`src/rtl/spi_frame_rx_pkg.sv`:
```
// Shared definitions for the SPI counter-readout link: receiver FSM encoding
// and the default frame width both ends of the link agree on.
package spi_frame_rx_pkg;

  localparam int FRAME_BITS = 32;

  typedef enum logic [1:0] {
    ST_IDLE  = 2'd0,
    ST_RECV  = 2'd1,
    ST_CHECK = 2'd2
  } rx_state_t;

endpackage

```
`src/rtl/spi_frame_rx_sync_edge.sv`:
```
// Multi-flop synchroniser for one asynchronous input, followed by a registered
// copy of the synchronised level so rising and falling edges can be decoded.
module sync_edge #(
  parameter int   STAGES      = 2,
  parameter logic RESET_LEVEL = 1'b0
) (
  input  logic clk,
  input  logic reset_n,
  input  logic din,
  output logic level,
  output logic rise,
  output logic fall
);

  logic [STAGES-1:0] r_sync;
  logic              r_prev;

  // NOTE: the chain resets to the line's idle level so that leaving reset never
  // fabricates an edge out of a quiet line.
  always_ff @(posedge clk or negedge reset_n) begin
    if (!reset_n) begin
      r_sync <= {STAGES{RESET_LEVEL}};
      r_prev <= RESET_LEVEL;
    end else begin
      r_sync <= {r_sync[STAGES-2:0], din};
      r_prev <= r_sync[STAGES-1];
    end
  end

  assign level = r_sync[STAGES-1];
  assign rise  =  r_sync[STAGES-1] & ~r_prev;
  assign fall  = ~r_sync[STAGES-1] &  r_prev;

endmodule

```
`src/rtl/spi_frame_rx.sv`:
```
// Oversampling SPI frame receiver: rebuilds BITS-wide MSB-first words from
// SS/SCLK/MOSI and hands them to a local consumer over valid/ready.
module spi_frame_rx
  import spi_frame_rx_pkg::*;
#(
  parameter int BITS        = FRAME_BITS,
  parameter int SYNC_STAGES = 2,
  parameter int CNT_W       = 16
) (
  input  logic             clk,
  input  logic             reset_n,
  input  logic             ss_n,
  input  logic             sclk,
  input  logic             mosi,
  output logic [BITS-1:0]  data_out,
  output logic             data_valid,
  input  logic             data_ready,
  output logic             frame_err,
  output logic             overrun,
  output logic [CNT_W-1:0] good_count,
  output logic [CNT_W-1:0] err_count
);

  localparam int              BC_W    = $clog2(BITS + 2);
  localparam logic [BC_W-1:0] BC_GOOD = BC_W'(BITS);
  localparam logic [BC_W-1:0] BC_SAT  = BC_W'(BITS + 1);
  localparam int              AR_W    = $clog2(SYNC_STAGES + 1);
  localparam logic [AR_W-1:0] AR_FULL = AR_W'(SYNC_STAGES);

  logic w_ss_level, w_ss_rise, w_ss_fall;
  logic w_sclk_level_unused, w_sclk_rise, w_sclk_fall_unused;
  logic w_mosi_level, w_mosi_rise_unused, w_mosi_fall_unused;
  logic w_start;

  rx_state_t         r_state;
  logic [BITS-1:0]   r_shreg;
  logic [BC_W-1:0]   r_bit_cnt;
  logic              r_pend;
  logic              r_mosi_d;
  logic [AR_W-1:0]   r_arm_cnt;
  logic              r_armed;
  logic [BITS-1:0]   r_data_out;
  logic              r_data_valid;
  logic              r_frame_err;
  logic              r_overrun;
  logic [CNT_W-1:0]  r_good_count;
  logic [CNT_W-1:0]  r_err_count;

  sync_edge #(.STAGES(SYNC_STAGES), .RESET_LEVEL(1'b1)) u_sync_ss (
    .clk     (clk),
    .reset_n (reset_n),
    .din     (ss_n),
    .level   (w_ss_level),
    .rise    (w_ss_rise),
    .fall    (w_ss_fall)
  );

  sync_edge #(.STAGES(SYNC_STAGES), .RESET_LEVEL(1'b0)) u_sync_sclk (
    .clk     (clk),
    .reset_n (reset_n),
    .din     (sclk),
    .level   (w_sclk_level_unused),
    .rise    (w_sclk_rise),
    .fall    (w_sclk_fall_unused)
  );

  sync_edge #(.STAGES(SYNC_STAGES), .RESET_LEVEL(1'b0)) u_sync_mosi (
    .clk     (clk),
    .reset_n (reset_n),
    .din     (mosi),
    .level   (w_mosi_level),
    .rise    (w_mosi_rise_unused),
    .fall    (w_mosi_fall_unused)
  );

  // A frame may only start once ss_n has been seen high with real samples in
  // the synchroniser; a reset released mid-frame must skip the rest of it.
  always_ff @(posedge clk or negedge reset_n) begin
    if (!reset_n) begin
      r_mosi_d  <= 1'b0;
      r_arm_cnt <= '0;
      r_armed   <= 1'b0;
    end else begin
      r_mosi_d <= w_mosi_level;
      if (r_arm_cnt != AR_FULL) r_arm_cnt <= r_arm_cnt + AR_W'(1);
      if (r_arm_cnt == AR_FULL && w_ss_level) r_armed <= 1'b1;
    end
  end

  assign w_start = w_ss_fall & r_armed;

  // NOTE: every register here is updated with <= so all decisions in a cycle
  // see the same pre-edge values; later assignments in the block take priority.
  always_ff @(posedge clk or negedge reset_n) begin
    if (!reset_n) begin
      r_state      <= ST_IDLE;
      r_shreg      <= '0;
      r_bit_cnt    <= '0;
      r_pend       <= 1'b0;
      r_data_out   <= '0;
      r_data_valid <= 1'b0;
      r_frame_err  <= 1'b0;
      r_overrun    <= 1'b0;
      r_good_count <= '0;
      r_err_count  <= '0;
    end else begin
      r_frame_err <= 1'b0;
      r_overrun   <= 1'b0;
      if (r_data_valid && data_ready) r_data_valid <= 1'b0;

      case (r_state)
        ST_IDLE: begin
          if (w_start || r_pend) begin
            r_shreg   <= '0;
            r_bit_cnt <= '0;
            r_pend    <= 1'b0;
            r_state   <= ST_RECV;
          end
        end

        ST_RECV: begin
          if (w_ss_rise) begin
            r_state <= ST_CHECK;
          end else if (w_sclk_rise) begin
            r_shreg <= {r_shreg[BITS-2:0], r_mosi_d};
            if (r_bit_cnt != BC_SAT) r_bit_cnt <= r_bit_cnt + BC_W'(1);
          end
        end

        ST_CHECK: begin
          r_state <= ST_IDLE;
          if (w_start) r_pend <= 1'b1;
          if (r_bit_cnt == BC_GOOD) begin
            // The slot is free if empty or being emptied on this very edge.
            if (!r_data_valid || data_ready) begin
              r_data_out   <= r_shreg;
              r_data_valid <= 1'b1;
              r_good_count <= r_good_count + CNT_W'(1);
            end else begin
              r_overrun <= 1'b1;
            end
          end else begin
            r_frame_err <= 1'b1;
            r_err_count <= r_err_count + CNT_W'(1);
          end
        end

        default: r_state <= ST_IDLE;
      endcase
    end
  end

  assign data_out   = r_data_out;
  assign data_valid = r_data_valid;
  assign frame_err  = r_frame_err;
  assign overrun    = r_overrun;
  assign good_count = r_good_count;
  assign err_count  = r_err_count;

endmodule

```
`config.mk`:
```
export PLATFORM = ihp-sg13g2
export DESIGN_NAME = spi_frame_rx
export DESIGN_NICKNAME = d
export VERILOG_FILES = /design/src/rtl/spi_frame_rx_pkg.sv /design/src/rtl/spi_frame_rx_sync_edge.sv /design/src/rtl/spi_frame_rx.sv
export SDC_FILE = /design/constraint.sdc
export NUM_CORES = 1
export LEC_CHECK = 0
export BUFFER_PORTS_ARGS = -buffer_cell sg13g2_buf_2
export CAP_MARGIN = 20
export CORE_ASPECT_RATIO = 2
export CORE_MARGIN = 25
export CORE_UTILIZATION = 45
export DETAILED_ROUTE_END_ITERATION = 8
export PLACE_DENSITY = 0.73
export SLEW_MARGIN = 20
export SYNTH_ARGS = -nofsm -noshare
export SYNTH_HDL_FRONTEND = slang
export SYNTH_HIERARCHICAL = 1
export SYNTH_SLANG_ARGS = --single-unit
```
`constraint.sdc`:
```
create_clock -name clk -period 1.4 [get_ports clk]
set_clock_uncertainty 0.05 [all_clocks]
set_input_delay 0 -clock clk [delete_from_list [all_inputs] [get_ports clk]]
set_output_delay 0 -clock clk [all_outputs]
set_load 0.005 [all_outputs]
```
## Yosys cells after proc, flatten, opt, wreduce, memory -nomap -nowiden

Index checks and enable logic that the tools add are counted.

- Register bits after elaboration: 120

- Add/subtract/negate cells: 4
- Equality and inequality tests: 12
- Muxes and demuxes: 24
- Bitwise logic cells: 8
- Reduce and logical (&&, ||, !) cells: 14

Operators by type and width:

| kind | number |
|---|---|
| two-way mux 32 bit | 3 |
| one-hot mux 32 bit (2 select lines) | 1 |
| adder 16 x 1 -> 16 bit (second input constant) | 2 |
| two-way mux 6 bit | 4 |
| one-hot mux 6 bit (2 select lines) | 1 |
| two-way mux 1 bit | 11 |
| != test 2 bit (second input constant) | 5 |
| adder 6 x 1 -> 6 bit (second input constant) | 1 |
| == test 6 bit (second input constant) | 1 |
| != test 6 bit (second input constant) | 1 |
| AND reduction 3 bit | 2 |
| AND reduction 5 bit | 1 |
| bitwise AND 1 bit | 4 |
| == test 2 bit (second input constant) | 2 |
| two-way mux 2 bit | 2 |
| != test 2 x 1 -> 1 bit (second input constant) | 2 |
| NOT 1 bit | 4 |
| one-hot mux 2 bit (2 select lines) | 1 |
| AND reduction 2 bit | 2 |
| AND reduction 4 bit | 1 |
| nonzero test 2 bit | 2 |
| adder 2 x 1 -> 2 bit (second input constant) | 1 |
| == test 2 x 1 -> 1 bit (second input constant) | 1 |
| logical AND 1 bit | 2 |
| other kinds (4) | 5 |

## Depth between registers and ports, before layout

- Word-level depth: 6
- Mapped depth: 7

## Hierarchy

The synthesis kept the hierarchy.

Modules (own cells, without submodules):

| module | instances | cells an instance | area an instance (µm²) | sequential area each (µm²) |
|---|---|---|---|---|
| spi_frame_rx | 1 | 392 | 8,429.6 | 5,486.7 |
| sync_edge (u_sync_mosi ...) | 2 | 5 | 165.1 | 147.0 |
| sync_edge (u_sync_ss) | 1 | 7 | 183.3 | 147.0 |

## Worst setup path before layout

No wires, ideal clock.

- Path type: register -> register
- Start point: register r_bit_cnt[0]
- End point: register r_good_count[15], in the netlist good_count[15]
- Data arrival time: 1.083 ns
- Data required time: 1.228 ns
- Setup slack: 0.145 ns
- Cell stages (with the launch flop): 6
- Path buffers: 0
- Clock period less this slack: 1.255 ns
- Cell sequence: dfrbpq_1 -> nor4_2 -> nand3_1 -> nor4_2 -> nand4_1 -> xnor2_1

- Longest elaborated chain between the ends: 2

RTL lines:

| item | RTL line | RTL |
|---|---|---|
| start, declared | spi_frame_rx.sv:37 | `logic [BC_W-1:0] r_bit_cnt;` |
| start signal, assigned | spi_frame_rx.sv:126 | `if (r_bit_cnt != BC_SAT) r_bit_cnt <= r_bit_cnt + BC_W'(1);` |
| == test 6 bit | spi_frame_rx.sv:133 | `if (r_bit_cnt == BC_GOOD) begin` |
| AND reduction 3 bit (no source line) | -- |  |
| end signal, assigned | spi_frame_rx.sv:138 | `r_good_count <= r_good_count + CNT_W'(1);` |
| end, declared | spi_frame_rx.sv:46 | `logic [CNT_W-1:0] r_good_count;` |

Every way passes these cells.
A chain may end at the register's enable or synchronous reset.

## Final worst setup path

- Start point: register r_bit_cnt[1]
- End point: register r_good_count[6], in the netlist good_count[6]

The elaborated chain is that of the path after synthesis.

==> impl_metrics.sql <==
INSERT INTO impl_metrics (metric_group, metric, value, unit) VALUES
('sta', 'finalSetupViolations', '0', ''),
('floorplan', 'io_pins', '73', ''),
('sta', 'finalHoldViolCount', '0', ''),
('setup_path', 'timing_worst_setup_path_type', 'flop to flop', ''),
('cells_and_area', 'final_core_utilization', '59.5', '%'),
('setup_path', 'r2r_start', 'r_bit_cnt[1]', ''),
('clock_network', 'clk_pin_slew', '20', 'ps'),
('route', 'post_detailed_route_via_to_cell_ratio', '5.80', ''),
('route', 'drt_iter0_drc', '105', ''),
('clock_network', 'clk_latency', '370', 'ps'),
('route', 'drt_drc_violations_left', '0', ''),
('outcome', 'failed_checks', 'max-fanout violations', ''),
('pwr', 'power_leakage', '587', 'nW'),
('placement', 'port-buffer-count', '72', ''),
('outcome', 'result_of_the_run', 'finished with violations', ''),
('setup_path', 'worst_reg2reg_path_depth', '6', ''),
('yosys', 'synthesis.area_per_instance', '21.9', 'µm²'),
('sta', 'final.setup.worst_slack', '83.7', 'ps'),
('sta', 'minimum_clock_period', '1320', 'ps'),
('sta', 'fin_crit_sh', '94.0', '%'),
('hold_path', 'worst_hold_startpoint', 'mosi', ''),
('floorplan', 'placement_rows', '52', ''),
('yosys', 'cell_count_after_synthesis', '405', ''),
('sta', 'total_count_of_max_transition_violations_in_the_final_report', '0', ''),
('sta', 'worst_hold_margin', '52.0', 'ps'),
('sta', 'rsz0062_at_grt', 'false', ''),
('route', 'total_wire_length', '14900', 'µm'),
('global_routing', 'grt_pass1_vias', '3443', ''),
('pwr', 'peak_supply_drop', '0.00716', 'V'),
('global_routing', 'globalRouteOverflowTotal', '0', ''),
('floorplan', 'core', '19300', 'µm²'),
('floorplan', 'tap-cell-count', '0', ''),
('route', 'route.metal4.wl', '143', 'µm'),
('route', 'wl_metal2', '8820', 'µm'),
('route', 'detail_route.first_pass.iterations', '4', ''),
('clock_network', 'cts_tree', 'built', ''),
('hold_path', 'hold_critical_path_depth', '2', ''),
('floorplan', 'die_h', '249', 'µm'),
('setup_path', 'critical_path_required', '1590', 'ps'),
('setup_path', 'worst_r2r_endpoint', 'good_count[6]', ''),
('cells_and_area', 'nets', '583', ''),
('cells_and_area', 'n_antenna_cell', '0', ''),
('route', 'route.vias.total', '3381', ''),
('yosys', 'syn_nets', '411', ''),
('setup_path', 'ff2ff_setup_slack', '80', 'ps'),
('cells_and_area', 'final_layout_size_suffix_gt1_share', '24.2', '%'),
('floorplan', 'dieArea', '37100', 'µm²'),
('global_routing', 'grt_util_all_layers', '5.71', '%'),
('floorplan', 'die_w', '149', 'µm'),
('placement', 'dp_hpwl', '11200', 'µm'),
('route', 'drt-wirelength-per-cell', '25.6', 'µm'),
('clock_network', 'cts_inserted_buffers', '49', ''),
('global_routing', 'number_of_antenna_violations_at_the_first_check_in_global_routing', '0', ''),
('setup_path', 'setup_crit_end_kind', 'flop', ''),
('setup_path', 'worst_ep_arrival_time', '1510', 'ps'),
('flow_run', 'drv_cap', '0', ''),
('placement', 'dp_worst_setup_slack', '37.6', 'ps'),
('pwr', 'power-per-cell-area', '898', 'nW/µm²'),
('sta', 'setup_tns', '0', 'ps'),
('hold_path', 'endpoint_of_the_worst_hold_timing_path', 'u_sync_mosi/r_sync[0]', ''),
('placement', 'finalWeightedCongestion', '0.529', ''),
('clock_network', 'clock_sinks', '120', ''),
('sta', 'fmaxAchievable', '760', 'MHz'),
('setup_path', 'worstPathMaxFanout', '8', ''),
('hold_path', 'min_path_type', 'primary input to flop', ''),
('floorplan', 'starting_utilization_of_the_core_area', '45.8', '%'),
('route', 'dr_wl_metal3', '5940', 'µm'),
('route', 'final_antenna_net_count', '0', ''),
('clock_network', 'cts_max_level', '5', ''),
('clock_network', 'ctsLongestPathBuffers', '3', ''),
('global_routing', 'grt_pass1_wl', '23100', 'µm'),
('setup_path', 'cp-start-kind', 'flop', ''),
('yosys', 'synth-warning-count', '6', ''),
('cells_and_area', 'syn_to_final_growth', '29.7', '%'),
('sta', 'worst_relative_slew_slack', '89.0', '%'),
('clock_network', 'cts_root_buf', 'sg13g2_buf_8', ''),
('global_routing', 'largest_net_degree_at_the_start_of_global_routing', '17', ''),
('sta', 'fanout_violations', '1', ''),
('yosys', 'synth.cell_area', '8870', 'µm²'),
('sta', 'worstMarginPinSlew', '276', 'ps');
-- report_power, final --
group,switching [mW],total [mW],internal (mW)
sequential,0.0809,4.92,4.84
combinational,0.470,0.736,0.266
clock,1.28,4.68,3.40
-- layer usage --
layer   track usage, %  vias to the layer above  part of all wire (%)
Metal1               -                     1841                     -
Metal2            15.6                     1507                    59
Metal3            8.05                       33                    40
Metal4               0                        0                  0.96
Metal5               0                        -                     0
-- placed cells by master, fill, tap and decap left out --
cell / n
sg13g2_buf_2: 80
sg13g2_nor2b_1: 4
sg13g2_dfrbpq_1: 120
sg13g2_and3_1: 1
sg13g2_a21oi_1: 2
sg13g2_o21ai_1: 36
sg13g2_and2_1: 5
sg13g2_dlygate4sd3_1: 5
sg13g2_buf_4: 2
sg13g2_or3_1: 1
sg13g2_nand4_1: 12
sg13g2_nand2_2: 2
sg13g2_buf_1: 49
sg13g2_xnor2_1: 24
sg13g2_nor4_2: 4
sg13g2_buf_16: 16
sg13g2_buf_8: 33
sg13g2_nor3_1: 4
sg13g2_and4_1: 2
sg13g2_nand3_1: 15
sg13g2_a21oi_2: 1
sg13g2_a21o_1: 4
sg13g2_nor2_1: 10
sg13g2_mux2_1: 32
sg13g2_xor2_1: 11
sg13g2_nand3b_1: 3
sg13g2_nor2b_2: 3
sg13g2_nor4_1: 1
sg13g2_nand2b_1: 5
sg13g2_a22oi_1: 2
sg13g2_nand2_1: 76
sg13g2_inv_1: 17
sg13g2_or2_1: 1
-- area by class of cell --
cell class / instances / area [µm²]
clock inverter: 8 / 43.5
multi-input combinational: 261 / 2830
timing repair buffer: 136 / 1190
inverter: 9 / 49.0
sequential: 120 / 5880
fill: 931 / 7840
clock buffer: 49 / 1500
-- registers in the layout, indices dropped and copies added, names as in the netlist --
register,cells
err_count,16
u_sync_ss/r_prev,1
good_count,16
u_sync_mosi/r_sync,2
r_state,2
r_bit_cnt,6
r_armed,1
r_mosi_d,1
data_out,32
data_valid,1
u_sync_sclk/r_prev,1
u_sync_ss/r_sync,2
u_sync_sclk/r_sync,2
overrun,1
r_pend,1
frame_err,1
r_arm_cnt,2
r_shreg,32
-- worst max-delay path by stage --
| stage | end | slack (ps) | cells past startpoint | start |
|---|---|---|---|---|
| 2_1_floorplan | good_count[15] | 140 | 5 | r_bit_cnt[0] |
| 3_3_place_gp | good_count[12] | 150 | 6 | r_bit_cnt[1] |
| 3_5_place_dp | r_shreg[20] | 40 | 9 | u_sync_ss/r_sync[1] |
| 4_1_cts | r_shreg[20] | 30 | 9 | u_sync_ss/r_sync[1] |
| 5_1_grt | r_shreg[6] | 0.7 | 7 | r_state[0] |
| 6_report | good_count[6] | 80 | 6 | r_bit_cnt[1] |
-- timing repair --
action                                 4_1_cts  5_1_grt
setup endpoints to repair                    0       12
setup buffers                                0        1
resized for setup                            0        3
endpoints found under the hold margin       11        0
hold buffers                                 5        0
-- metrics by stage --
step / power, mW / cell area, µm² / cells
finish: 10.3 / 11500 / 583
global route: 10.7 / 11500 / 583
CTS: 10.4 / 11500 / 582
detailed placement: 5.66 / 9850 / 520
global placement: 5.62 / 9850 / 519
floorplan: 5.34 / 8870 / 405
-- critical path: stages (launching register included) --
cell,delay [ps]
sg13g2_dfrbpq_1,200
sg13g2_nor4_2,200
sg13g2_nand2_2,100
sg13g2_nor4_2,140
sg13g2_buf_1,210
sg13g2_nand4_1,170
sg13g2_xnor2_1,120
Note: power is estimated with default switching activity, not from simulation.
